$ cat src/rtl/spio_pkg.sv
// Shared definitions for the serial display I/O blocks.
//   state_t : arbiter FSM state encoding (IDLE/START/WAIT/DONE)
//   P2S_DW  : default parallel-to-serial shifter width
package spio_pkg;

    typedef enum logic [1:0] {
        ST_IDLE  = 2'd0,
        ST_START = 2'd1,
        ST_WAIT  = 2'd2,
        ST_DONE  = 2'd3
    } state_t;

    localparam int P2S_DW = 16;

endpackage

$ cat src/rtl/p2s_share_arbiter_rr_pick.sv
// Combinational round-robin picker.
//   req    : request vector
//   rr_ptr : requester with highest priority this round (< N_REQ)
//   pick   : first set request scanning upward from rr_ptr with wrap
//   any    : at least one request set
module rr_pick #(
    parameter int N_REQ = 2
) (
    input  logic [N_REQ-1:0] req,
    input  logic [1:0]       rr_ptr,
    output logic [1:0]       pick,
    output logic             any
);

    always_comb begin
        int j;
        pick = 2'd0;
        any  = 1'b0;
        j    = 0;
        // Scan from the farthest offset down so the nearest set bit to
        // rr_ptr is the last one written and therefore wins.
        for (int i = N_REQ - 1; i >= 0; i--) begin
            j = int'(rr_ptr) + i;
            if (j >= N_REQ) j = j - N_REQ;
            if (req[j]) begin
                pick = 2'(j);
                any  = 1'b1;
            end
        end
    end

endmodule

$ cat src/rtl/p2s_share_arbiter.sv
// Shares one parallel-to-serial display shifter among N_REQ requesters.
// Round-robin grant, latches the winner's word, pulses p2s_start, waits for
// p2s_done (or a timeout) and acks the granted requester.
//   clk, rst_n          : clock, async active-low reset
//   req / req_data      : level requests and packed request words
//   ack / ack_err       : one-cycle completion pulse, timeout flag
//   grant_idx / busy    : current/last grant, FSM not idle
//   p2s_start/p2s_data  : shifter start pulse and held word
//   p2s_done            : shifter completion pulse
module p2s_share_arbiter
    import spio_pkg::*;
#(
    parameter int N_REQ    = 2,
    parameter int DW       = P2S_DW,
    parameter int TMO_BITS = 12
) (
    input  logic                clk,
    input  logic                rst_n,
    input  logic [N_REQ-1:0]    req,
    input  logic [N_REQ*DW-1:0] req_data,
    output logic [N_REQ-1:0]    ack,
    output logic                ack_err,
    output logic [1:0]          grant_idx,
    output logic                busy,
    output logic                p2s_start,
    output logic [DW-1:0]       p2s_data,
    input  logic                p2s_done
);

    state_t              state;
    logic [1:0]          rr_ptr;
    logic [TMO_BITS-1:0] tmo;
    logic [1:0]          pick;
    logic                any;
    logic [N_REQ-1:0]    ack_one;

    rr_pick #(.N_REQ(N_REQ)) u_pick (
        .req    (req),
        .rr_ptr (rr_ptr),
        .pick   (pick),
        .any    (any)
    );

    assign ack_one = {{(N_REQ-1){1'b0}}, 1'b1} << grant_idx;

    // Outputs are registered: each is set on the edge entering the state in
    // which it must be visible, so p2s_start is high exactly during START
    // and ack exactly during DONE.
    always_ff @(posedge clk or negedge rst_n) begin
        if (!rst_n) begin
            state     <= ST_IDLE;
            rr_ptr    <= 2'd0;
            tmo       <= '0;
            ack       <= '0;
            ack_err   <= 1'b0;
            grant_idx <= 2'd0;
            busy      <= 1'b0;
            p2s_start <= 1'b0;
            p2s_data  <= '0;
        end else begin
            case (state)
                ST_IDLE: begin
                    if (any) begin
                        grant_idx <= pick;
                        p2s_data  <= req_data[int'(pick)*DW +: DW];
                        p2s_start <= 1'b1;
                        busy      <= 1'b1;
                        state     <= ST_START;
                    end
                end
                ST_START: begin
                    p2s_start <= 1'b0;
                    tmo       <= '0;
                    state     <= ST_WAIT;
                end
                ST_WAIT: begin
                    // done takes priority over a coincident timeout
                    if (p2s_done) begin
                        ack     <= ack_one;
                        ack_err <= 1'b0;
                        state   <= ST_DONE;
                    end else if (tmo == '1) begin
                        ack     <= ack_one;
                        ack_err <= 1'b1;
                        state   <= ST_DONE;
                    end else begin
                        tmo <= tmo + 1'b1;
                    end
                end
                ST_DONE: begin
                    ack     <= '0;
                    ack_err <= 1'b0;
                    busy    <= 1'b0;
                    // just-served requester drops to lowest priority
                    rr_ptr  <= (grant_idx == 2'(N_REQ - 1)) ? 2'd0 : grant_idx + 2'd1;
                    state   <= ST_IDLE;
                end
                default: state <= ST_IDLE;
            endcase
        end
    end

endmodule

$ cat config.mk
export PLATFORM = asap7
export DESIGN_NAME = p2s_share_arbiter
export DESIGN_NICKNAME = d
export VERILOG_FILES = /design/src/rtl/spio_pkg.sv /design/src/rtl/p2s_share_arbiter_rr_pick.sv /design/src/rtl/p2s_share_arbiter.sv
export SDC_FILE = /design/constraint.sdc
export NUM_CORES = 1
export LEC_CHECK = 0
export BUFFER_PORTS_ARGS = -buffer_cell BUFx2_ASAP7_75t_R
export CAP_MARGIN = 5
export CORE_ASPECT_RATIO = 0.8
export CORE_MARGIN = 1.2
export CORE_UTILIZATION = 45
export CORNER = BC
export CTS_CLUSTER_DIAMETER = 10
export CTS_CLUSTER_SIZE = 30
export DETAILED_ROUTE_END_ITERATION = 10
export GPL_ROUTABILITY_DRIVEN = 1
export PLACE_DENSITY = 0.74
export SETUP_SLACK_MARGIN = 20.0
export SLEW_MARGIN = 10
export SYNTH_ARGS = -nofsm -noshare
export SYNTH_HDL_FRONTEND = slang
export SYNTH_SLANG_ARGS = --single-unit
$ cat constraint.sdc
# times in ps, capacitances in fF
create_clock -name clk -period 370 [get_ports clk]
set_clock_uncertainty 5 [all_clocks]
set_input_delay 55.5 -clock clk [delete_from_list [all_inputs] [get_ports clk]]
set_output_delay 55.5 -clock clk [all_outputs]
set_load 3 [all_outputs]
==> impl_metrics.tcl, run 1 <==
set metrics [dict create \
    synth-seq-cells 39 \
    clock_tree_from_tritoncts "built" \
    cts_hold_buf 0 \
    timing.slew.headroom_pct 57.5 \
    fillerInstances 393 \
    cellLeakagePower_nw 16.8 \
    drv_slew 0 \
    timing.critical_path.from_type "register" \
    grt_start_max_net_pins 40 \
    globalRoutem4Util_pct 2.54 \
    post-dp-hpwl_um 507 \
    post_synth_main_area_contributors "DFFASRHQNx1_ASAP7_75t_R, AO22x1_ASAP7_75t_R, INVx1_ASAP7_75t_R" \
    routed-via-count 2563 \
    viasPerCell 6.74 \
    number_of_distinct_standard_cells_referenced_by_the_synthesized_netlist 32 \
    final.period_utilization_pct 66.3 \
    clk_path_buf_depth 2 \
    worstMarginPinSlew_ps 136 \
    drt_pass1_iterations 2 \
    synthesis.area_per_instance_sq_um 0.141 \
    die_extent_in_y_um 10.1 \
    cts_buffers 5 \
    yosysSeqAreaShare_pct 44.5 \
    clock_sinks 39 \
    ir_worst_vdd_v 0.00664 \
    period_needed_ps 245 \
    drc 0 \
    cts.reportedPaths.clkPinSlew_ps 25 \
    grt_first_pass_wirelength_mm 1.07 \
    yosysTopAreaCell "DFFASRHQNx1_ASAP7_75t_R" \
    commonest_non_fill_non_tap_cell_in_the_layout "BUFx2_ASAP7_75t_R" \
    grt_busiest_layer "M2" \
    insertion_delay_to_the_later_sink_of_the_worst_skew_pair_ps 39 \
    global_route.overflow_total 0 \
    first_global_vias 2338 \
    grt_usage_pct 6.75 \
    post-cts-setup-buffer-count 0 \
    wirelength_m2_um 267 \
    setup.worst_path.class "reg -> reg" \
    avgRoutedWirePerCell_um 1.77 \
    hold_path_class "in -> async" \
    post_synth_instance_area_sq_um 33.2 \
    clock_tree.htree_level_count 2 \
    die-area_sq_um 121 \
    design.portCount 60 \
    setup_viol 0 \
    powerDensity_mw_per_mm2 17700 \
    outcome "finished clean" \
    area_growth_pct 21.2 \
    synthesis.yosys.warnings 1 \
    global_routing_usage_on_m2_pct 15.3 \
    fin_tns_setup_ps 0 \
    gr-usage-m3_pct 12.2 \
    fp.dieW_um 12.0 \
    maxCapViolations 0 \
    postSynthCellCount 235 \
    wl_um 674 \
    cp_max_fo 17 \
    placeableCoreArea_sq_um 69.7 \
    maxClockFrequency_mhz 4080 \
    crit_path_end_kind "register" \
    synth_top_area_share_pct 44.5 \
    req_time_crit_path_ps 390 \
    multi_input_area_sq_um 15.1 \
    initialDrtViolationCount 79 \
    clock-root-buffer "BUFx2_ASAP7_75t_R" \
    hold_violations 0 \
    io_buffer_count 59 \
    grt_setup_unrepaired "no" \
    num-nets-final 362 \
    post_cts.resized_instances 0 \
    dr_wl_m4_um 66 \
    footprint_of_the_flip_flops_and_latches_sq_um 14.8 \
    final_layout_size_suffix_gt1_share_pct 31.0 \
    initial_utilization_pct 47.7 \
    final_antenna_net_count 0 \
    final_cell_mix "BUFx2_ASAP7_75t_R, INVx1_ASAP7_75t_R, DFFASRHQNx1_ASAP7_75t_R, TIEHIx1_ASAP7_75t_R, AO21x1_ASAP7_75t_R" \
    globalplace.congestion 0.550 \
    number_of_antenna_diodes 0 \
    layout.core_utilization_pct 57.8 \
    worstPathArrival_ps 265 \
    row_count 27 \
    dr_wl_m3_um 299 \
]
==> cells in the mapped netlist <==
cell	instances
BUFx6f_ASAP7_75t_R	3
OR4x1_ASAP7_75t_R	4
BUFx4f_ASAP7_75t_R	1
AND2x2_ASAP7_75t_R	2
BUFx2_ASAP7_75t_R	11
OR3x1_ASAP7_75t_R	4
AO22x1_ASAP7_75t_R	16
AO211x2_ASAP7_75t_R	1
AND4x1_ASAP7_75t_R	3
AND2x6_ASAP7_75t_R	1
OAI21x1_ASAP7_75t_R	5
NAND2x1_ASAP7_75t_R	3
AND4x2_ASAP7_75t_R	1
INVx1_ASAP7_75t_R	45
AO221x2_ASAP7_75t_R	1
DFFASRHQNx1_ASAP7_75t_R	39
AND3x1_ASAP7_75t_R	9
OA31x2_ASAP7_75t_R	3
AOI21x1_ASAP7_75t_R	5
OA21x2_ASAP7_75t_R	18
OR3x4_ASAP7_75t_R	1
AND5x1_ASAP7_75t_R	5
AO32x1_ASAP7_75t_R	3
AO221x1_ASAP7_75t_R	4
AO31x2_ASAP7_75t_R	2
OR5x1_ASAP7_75t_R	2
NOR2x1_ASAP7_75t_R	14
AOI211x1_ASAP7_75t_R	2
TIEHIx1_ASAP7_75t_R	1
OR2x2_ASAP7_75t_R	3
AO21x1_ASAP7_75t_R	21
NOR3x1_ASAP7_75t_R	2
==> registers in the layout, summed over array words and instances (netlist names) <==
register / count
ack: 2
ack_err: 1
busy: 1
grant_idx: 2
p2s_data: 16
p2s_start: 1
rr_ptr: 2
state: 2
tmo: 12
==> area by class of cell <==
class                   instances  area share [%]
multi-input cells             135            37.4
clock buffers                   8            1.95
tie cells                      39            4.23
repair buffers                 60            10.9
inverters                      45            4.89
well taps                      54            3.91
flip-flops and latches         39            36.7
==> logic make-up (layout without fill, tap and decap cells) <==
family                 Yosys count  in the layout  synth area share, %
AOI/OAI and AO/OA               81             81                 29.3
buffers and inverters           60            113                 10.0
other                            1             39                0.132
DFF                             39             39                 44.5
and+or+nand+nor                 54             54                 16.1
==> stage by stage <==
stage | setup WS (ps) | total power [mW] | hold slack, ps | std cells | instance area [sq um]
floorplan | 162 | 0.549 | 32.1 | 273 | 34.9
global placement | 136 | 0.617 | 33.7 | 372 | 39.5
detailed placement | 132 | 0.622 | 34.3 | 372 | 39.5
CTS | 126 | 0.714 | 33.7 | 380 | 40.3
global route | 115 | 0.740 | 32.3 | 380 | 40.3
finish | 125 | 0.712 | 30.2 | 380 | 40.3
==> power by group <==
| group | switching (mW) | internal [mW] |
|---|---|---|
| registers | 0.0589 | 0.218 |
| clock network | 0.0495 | 0.0459 |
| logic | 0.192 | 0.147 |
| total | 0.301 | 0.411 |
==> critical path, stage by stage (launching register included) <==
cell and delay, ps:
DFFASRHQNx1_ASAP7_75t_R 80, INVx1_ASAP7_75t_R 49, OR3x1_ASAP7_75t_R 36, NOR2x1_ASAP7_75t_R 35, AO22x1_ASAP7_75t_R 23
==> routing by layer <==
metal | up-vias | share of wire (%)
M7 | - | 0
M6 | 0 | 0
M5 | 0 | 6.1
M4 | 41 | 9.8
M3 | 177 | 44
M2 | 1387 | 40
M1 | 958 | -
==> final timing paths <==
check	from	end	slack (ps)	cells past startpoint
max in group asynchronous	rst_n	tmo[7]	297	1
min	rst_n	p2s_data[14]	30	1
min in group clk	p2s_start	p2s_start	35	1
min reg2reg	p2s_start	p2s_start	35	1
max	state[1]	p2s_data[13]	125	4
max reg2reg	state[1]	p2s_data[13]	125	4
(Power assumes the default switching activity.)
==> run 2, diff against run 1 <==
- ABC_AREA: unset -> 1
- PLACE_DENSITY: 0.74 -> 0.76
- clock period: 370 -> 215 ps (I/O delays scaled with it)
==> run 2 against run 1 <==
  * First-iteration DRC count down 28%
  * Sequential share of layout area shrank 4.2 points
  * Worst hold slack worse by 26 ps
  * Largest power group unchanged
==> impl_metrics.tcl, run 2 <==
set metrics [dict create \
    post-dp-hpwl_um 531 \
    maxClockFrequency_mhz 5280 \
    setup.worst_path.class "reg -> reg" \
    powerDensity_mw_per_mm2 30900 \
    grt_setup_unrepaired "yes" \
    row_count 28 \
    synthesis.area_per_instance_sq_um 0.127 \
    crit_path_frequent_cell "NOR2x2_ASAP7_75t_R" \
    worstMarginPinSlew_ps 132 \
    synth_top_area_share_pct 41.6 \
    timing.critical_path.from_type "register" \
    grt_start_max_net_pins 40 \
    timing.slew.headroom_pct 58.8 \
    dr_wl_m4_um 55 \
    io_buffer_count 59 \
    die-area_sq_um 128 \
    hold_violations 0 \
    fillerInstances 429 \
    cpMaxStageDelayCell "DFFASRHQNx1_ASAP7_75t_R" \
    design.portCount 60 \
    final_cell_mix "INVx1_ASAP7_75t_R, BUFx2_ASAP7_75t_R, DFFASRHQNx1_ASAP7_75t_R, TIEHIx1_ASAP7_75t_R, NOR2x1_ASAP7_75t_R" \
    number_of_antenna_diodes 0 \
    avgRoutedWirePerCell_um 1.50 \
    crit_path_end_kind "register" \
    drc 0 \
    dr_wl_m3_um 334 \
    fp.dieW_um 12.3 \
    initial_utilization_pct 47.6 \
    worstPathArrival_ps 212 \
    maxCapViolations 0 \
    grt_usage_pct 6.51 \
    biggestRegsByFlops "p2s_data: 16 flops, tmo: 12 flops" \
    drt_pass1_iterations 3 \
    hold_path_class "in -> async" \
    wl_um 682 \
    num-nets-final 436 \
    ir_worst_vdd_v 0.0104 \
    first_global_vias 2571 \
    slowest_delay_ps 53 \
    post_synth_main_area_contributors "DFFASRHQNx1_ASAP7_75t_R, NAND2x1_ASAP7_75t_R, NOR2x1_ASAP7_75t_R" \
    setup_viol 0 \
    drv_slew 0 \
    routed-via-count 2621 \
    globalplace.congestion 0.556 \
    synth-seq-cells 39 \
    yosysTopAreaCell "DFFASRHQNx1_ASAP7_75t_R" \
    wirelength_m2_um 234 \
    cts_hold_buf 0 \
    area_growth_pct 27.9 \
    multi_input_area_sq_um 16.8 \
    initialDrtViolationCount 57 \
    die_extent_in_y_um 10.3 \
    max_ffs_per_register 16 \
    insertion_delay_to_the_later_sink_of_the_worst_skew_pair_ps 40 \
    req_time_crit_path_ps 237 \
    clk_path_buf_depth 2 \
    footprint_of_the_flip_flops_and_latches_sq_um 14.8 \
    viasPerCell 5.75 \
    number_of_distinct_standard_cells_referenced_by_the_synthesized_netlist 23 \
    place.detailed.instances 431 \
    clock_tree_from_tritoncts "built" \
    cp_max_fo 5 \
    grt_first_pass_wirelength_mm 1.10 \
    post_synth_instance_area_sq_um 35.5 \
    clock_sinks 39 \
    synth.most_common_cell "INVx1_ASAP7_75t_R" \
    cts_buffers 5 \
    placed_area_sq_um 43.0 \
    final_cell_count_no_fill 456 \
    final_antenna_net_count 0 \
    clock_tree.htree_level_count 2 \
    power_mw 1.40 \
    yosysSeqAreaShare_pct 41.6 \
    global_route.overflow_total 0 \
    async_reset_ff_share_pct 100 \
    clock-root-buffer "BUFx2_ASAP7_75t_R" \
    placeableCoreArea_sq_um 74.7 \
    fin_tns_setup_ps 0 \
    cts.reportedPaths.clkPinSlew_ps 30 \
    postSynthCellCount 280 \
    critical-path-top-delay-family "simple AND/OR/NAND/NOR gates" \
    synth_common_cells "INVx1_ASAP7_75t_R, DFFASRHQNx1_ASAP7_75t_R, NAND2x1_ASAP7_75t_R, NOR2x1_ASAP7_75t_R, AO21x1_ASAP7_75t_R" \
    synth_ff_type "DFFASRHQNx1_ASAP7_75t_R" \
    finalInstanceArea_sq_um 45.4 \
    period_needed_ps 190 \
    crit_buf_inv 1 \
    outcome "finished clean" \
    final.period_utilization_pct 88.1 \
    worstPathCellList "NOR2x2 -> NAND2x2 -> NOR2x2 -> INVx1 -> NAND2x1 -> AOI21x1 -> NOR2x1 -> NOR2x2" \
    largest-register "p2s_data" \
    layout.core_utilization_pct 60.8 \
    final_layout_size_suffix_gt1_share_pct 27.3 \
    synthesis.yosys.warnings 1 \
    cellLeakagePower_nw 21.1 \
]
-- run 2: path summary, 6_finish.rpt --
path,start,end,slack (ps),depth (start not counted)
setup reg to reg,tmo[0],tmo[6],25,8
hold reg to reg,ack_err,ack_err,34,1
min in group clk,p2s_done,tmo[11],9,3
setup / recovery,tmo[0],tmo[6],25,8
hold / removal,rst_n,tmo[4],4,1
max in group asynchronous,rst_n,state[0],169,1
-- run 2: metal layers --
metal	GRT usage (%)	vias up	part of all wire, %
M7	0	-	0
M6	0	0	0
M5	3.47	0	8.5
M4	1.82	52	8.1
M3	13.2	142	49
M2	13.3	1368	34
M1	-	1059	-
-- run 2: where the power goes --
part / internal [mW] / switching [mW] / total (mW)
Combinational: 0.326 / 0.467 / 0.793
Sequential: 0.389 / 0.0515 / 0.440
Clock: 0.0700 / 0.0993 / 0.169
Total: 0.785 / 0.618 / 1.40
-- run 2: what timing repair did --
item                                    CTS  global route
endpoints found under the setup margin   14            16
pin swaps                                 0             5
setup buffers                             5            12
resized for setup                         1             5
-- run 2: cell type report --
cell class / count / share of cell area [%]
inverters: 66 / 6.42
multi-input cells: 161 / 37.0
well taps: 56 / 3.59
clock inverters: 2 / 0.385
repair buffers: 87 / 15.0
flip-flops and latches: 39 / 32.5
tie cells: 39 / 3.75
clock buffers: 6 / 1.32
-- run 2: kinds of logic after synthesis --
kind of cell / share of synthesized area (%)
and+or+nand+nor: 25.8
DFF: 41.6
AOI/OAI and AO/OA: 21.2
buffers and inverters: 11.3
other: 0.123
-- run 2: per-stage QoR --
step | hold WS [ps] | worst slack (ps)
finish | 3.83 | 25.5
global route | 6.36 | 18.3
CTS | 7.68 | 20.8
detailed placement | 33.7 | 11.0
global placement | 33.1 | 16.2
floorplan | 10.3 | 20.4
==> run 3, diff against run 2 <==
- SYNTH_HIERARCHICAL: unset -> 1
- SYNTH_MINIMUM_KEEP_SIZE: unset -> 0
==> run 3 against run 2 <==
  * Count of clock-buffer cells in the layout increased by 1
  * Combinational power is 17% lower
  * Worst hold slack improved by 0.69 ps
  * Non-clock buffer count is the same
  * Fmax up 1.4%
  * Critical path type unchanged
  * Largest power group unchanged
==> impl_metrics.tcl, run 3 <==
set metrics [dict create \
    outcome "finished clean" \
    fin_tns_setup_ps 0 \
    num-nets-final 394 \
    clock_tree_from_tritoncts "built" \
    die-area_sq_um 119 \
    number_of_antenna_diodes 0 \
    routed-via-count 2356 \
    worst_r2r_endpoint "ack[1]" \
    final_critical_path_setup_slack_ps 28.1 \
    drv_slew 0 \
    req_time_crit_path_ps 236 \
    initialDrtViolationCount 60 \
    avgRoutedWirePerCell_um 1.52 \
    global_route.overflow_total 0 \
    final_cell_mix "BUFx2_ASAP7_75t_R, INVx1_ASAP7_75t_R, DFFASRHQNx1_ASAP7_75t_R, TIEHIx1_ASAP7_75t_R, BUFx3_ASAP7_75t_R" \
    post-dp-hpwl_um 482 \
    insertion_delay_to_the_later_sink_of_the_worst_skew_pair_ps 40 \
    yosysTopAreaCell "DFFASRHQNx1_ASAP7_75t_R" \
    grt_usage_pct 6.66 \
    area_growth_pct 31.6 \
    setup_viol 0 \
    setup.worst_path.class "reg -> reg" \
    clock_sinks 39 \
    largest-register "p2s_data" \
    reg2reg_depth 8 \
    synth_top_area_share_pct 45.5 \
    worstPathArrival_ps 208 \
    wl_um 628 \
    worstMarginPinSlew_ps 126 \
    placeableCoreArea_sq_um 68.9 \
    final_antenna_net_count 0 \
    timing.slew.headroom_pct 60.6 \
    row_count 27 \
    powerDensity_mw_per_mm2 28800 \
    grt_setup_unrepaired "no" \
    die_extent_in_y_um 10.0 \
    fp.dieW_um 11.9 \
    cts_buffers 5 \
    wirelength_m2_um 224 \
    power.clock.fraction_pct 13.4 \
    hold_path_class "in -> async" \
    hold_violations 0 \
    grt_first_pass_wirelength_mm 1.03 \
    intPower_mw 0.717 \
    power.switching_mw 0.517 \
    synthesis.area_per_instance_sq_um 0.140 \
    number_of_distinct_standard_cells_referenced_by_the_synthesized_netlist 26 \
    maxClockFrequency_mhz 5350 \
    ff2ff_setup_slack_ps 28 \
    post_synth_main_area_contributors "DFFASRHQNx1_ASAP7_75t_R, AO22x1_ASAP7_75t_R, AO21x1_ASAP7_75t_R" \
    dr_wl_m4_um 91 \
    clk_path_buf_depth 2 \
    cts.reportedPaths.clkPinSlew_ps 28 \
    synthesis.yosys.warnings 33 \
    commonest_non_fill_non_tap_cell_in_the_layout "BUFx2_ASAP7_75t_R" \
    ir_worst_vdd_v 0.00785 \
    globalplace.congestion 0.537 \
    viasPerCell 5.72 \
    max_ffs_per_register 16 \
    grt_start_max_net_pins 40 \
    crit_path_end_kind "register" \
    initial_utilization_pct 47.2 \
    layout.core_utilization_pct 62.1 \
    cp_max_fo 12 \
    yosysSeqAreaShare_pct 45.5 \
    drc 0 \
    maxCapViolations 0 \
    async_reset_ff_share_pct 100 \
    dp_worst_setup_slack_ps 11.0 \
    synth.most_common_cell "INVx1_ASAP7_75t_R" \
    synth-seq-cells 39 \
    biggestRegsByFlops "p2s_data: 16 flops, tmo: 12 flops" \
    switching_share_pct 41.9 \
    worst_r2r_startpoint "tmo[4]" \
    period_needed_ps 187 \
    synth_common_cells "INVx1_ASAP7_75t_R, DFFASRHQNx1_ASAP7_75t_R, AO21x1_ASAP7_75t_R, AND2x2_ASAP7_75t_R" \
    io_buffer_count 59 \
    postSynthCellCount 232 \
    power.combinational.fraction_pct 53.2 \
    final.period_utilization_pct 86.9 \
    drt_pass1_iterations 3 \
    register_share_of_total_power_pct 33.4 \
    cellLeakagePower_nw 20.8 \
    post_synth_instance_area_sq_um 32.5 \
    clock_tree.htree_level_count 2 \
    timing.critical_path.from_type "register" \
    first_global_vias 2278 \
    synth_ff_type "DFFASRHQNx1_ASAP7_75t_R" \
    clock-root-buffer "BUFx2_ASAP7_75t_R" \
    design.portCount 60 \
    cts_hold_buf 0 \
    final_layout_size_suffix_gt1_share_pct 36.9 \
    dr_wl_m3_um 284 \
]
## run 3: cell count changes in the layout (fill, tap and decap cells not counted), sizes merged, moves of 2 or more
cell	delta
AND3	-4
NOR3	-4
NOR2	-17
AOI21	-4
INV	-23
AND2	+19
NAND3	+2
NAND2	-17
XOR2	+4
## run 3: final cells by class
class                           instances  area, sq um
Tie cell                               39         1.71
Fill cell                             390         26.1
Sequential cell                        39         14.8
Timing Repair Buffer                   87         6.93
Clock buffer                            7        0.671
Multi-Input combinational cell        141         15.0
Clock inverter                          1       0.0875
Inverter                               44         2.04
Tap cell                               54         1.57
## run 3: kinds of logic (layout without fill, tap and decap cells)
logic type / count (synthesis) / in the layout / synth area share [%]
flops: 39 / 39 / 45.5
simple gates: 73 / 73 / 22.2
buf+inv: 51 / 139 / 8.29
other cells: 1 / 39 / 0.134
xor+xnor: 4 / 4 / 1.97
compound gates: 64 / 64 / 22.0
## run 3: per-layer routing
layer	track usage (%)	up-vias	part of all wire, %
M4	4.91	30	14
M1	-	948	-
M7	0	-	0
M3	11.8	130	45
M2	14.3	1248	36
M6	0	0	0
M5	1.97	0	4.3
## run 3: worst max path at each step
stage | start | to | slack [ps] | cells after the start
3_3_place_gp | tmo[0] | tmo[6] | 15 | 8
5_1_grt | state[1] | p2s_data[1] | 20 | 5
3_5_place_dp | tmo[0] | tmo[6] | 11 | 8
6_report | tmo[4] | ack[1] | 28 | 8
2_1_floorplan | tmo[0] | tmo[3] | 8 | 7
4_1_cts | tmo[0] | tmo[6] | 20 | 8
## run 3: what timing repair did
item                                    CTS  global route
gates resized for setup                   0             1
endpoints found under the setup margin   10            10
setup buffers                             6            16
pin swaps                                 0             5
## run 3: per-stage QoR
| stage | cells | total power [mW] | hold WS, ps | area (sq um) |
|---|---|---|---|---|
| 2_1_floorplan | 270 | 0.901 | 10.3 | 34.2 |
| 3_3_place_gp | 382 | 1.04 | 36.6 | 40.0 |
| 3_5_place_dp | 382 | 1.05 | 36.9 | 40.0 |
| 4_1_cts | 396 | 1.22 | 8.14 | 41.3 |
| 5_1_grt | 412 | 1.28 | 7.29 | 42.8 |
| 6_report | 412 | 1.23 | 4.52 | 42.8 |
## run 3: power groups by stage
stage               registers, mW  logic (mW)  clock network, mW
floorplan                   0.418       0.483                  0
global placement            0.424       0.614                  0
detailed placement          0.426       0.621                  0
CTS                         0.413       0.637              0.167
global route                0.417       0.691              0.173
finish                      0.412       0.656              0.166
## run 3: critical path, cell delays in order, from the launching register on
cell                     delay [ps]
DFFASRHQNx1_ASAP7_75t_R          50
NOR2x1_ASAP7_75t_R               18
NAND2x1_ASAP7_75t_R              20
NOR2x2_ASAP7_75t_R               15
AOI21x1_ASAP7_75t_R              13
BUFx6f_ASAP7_75t_R               20
BUFx6f_ASAP7_75t_R               15
OAI21x1_ASAP7_75t_R               8
OAI21x1_ASAP7_75t_R               6
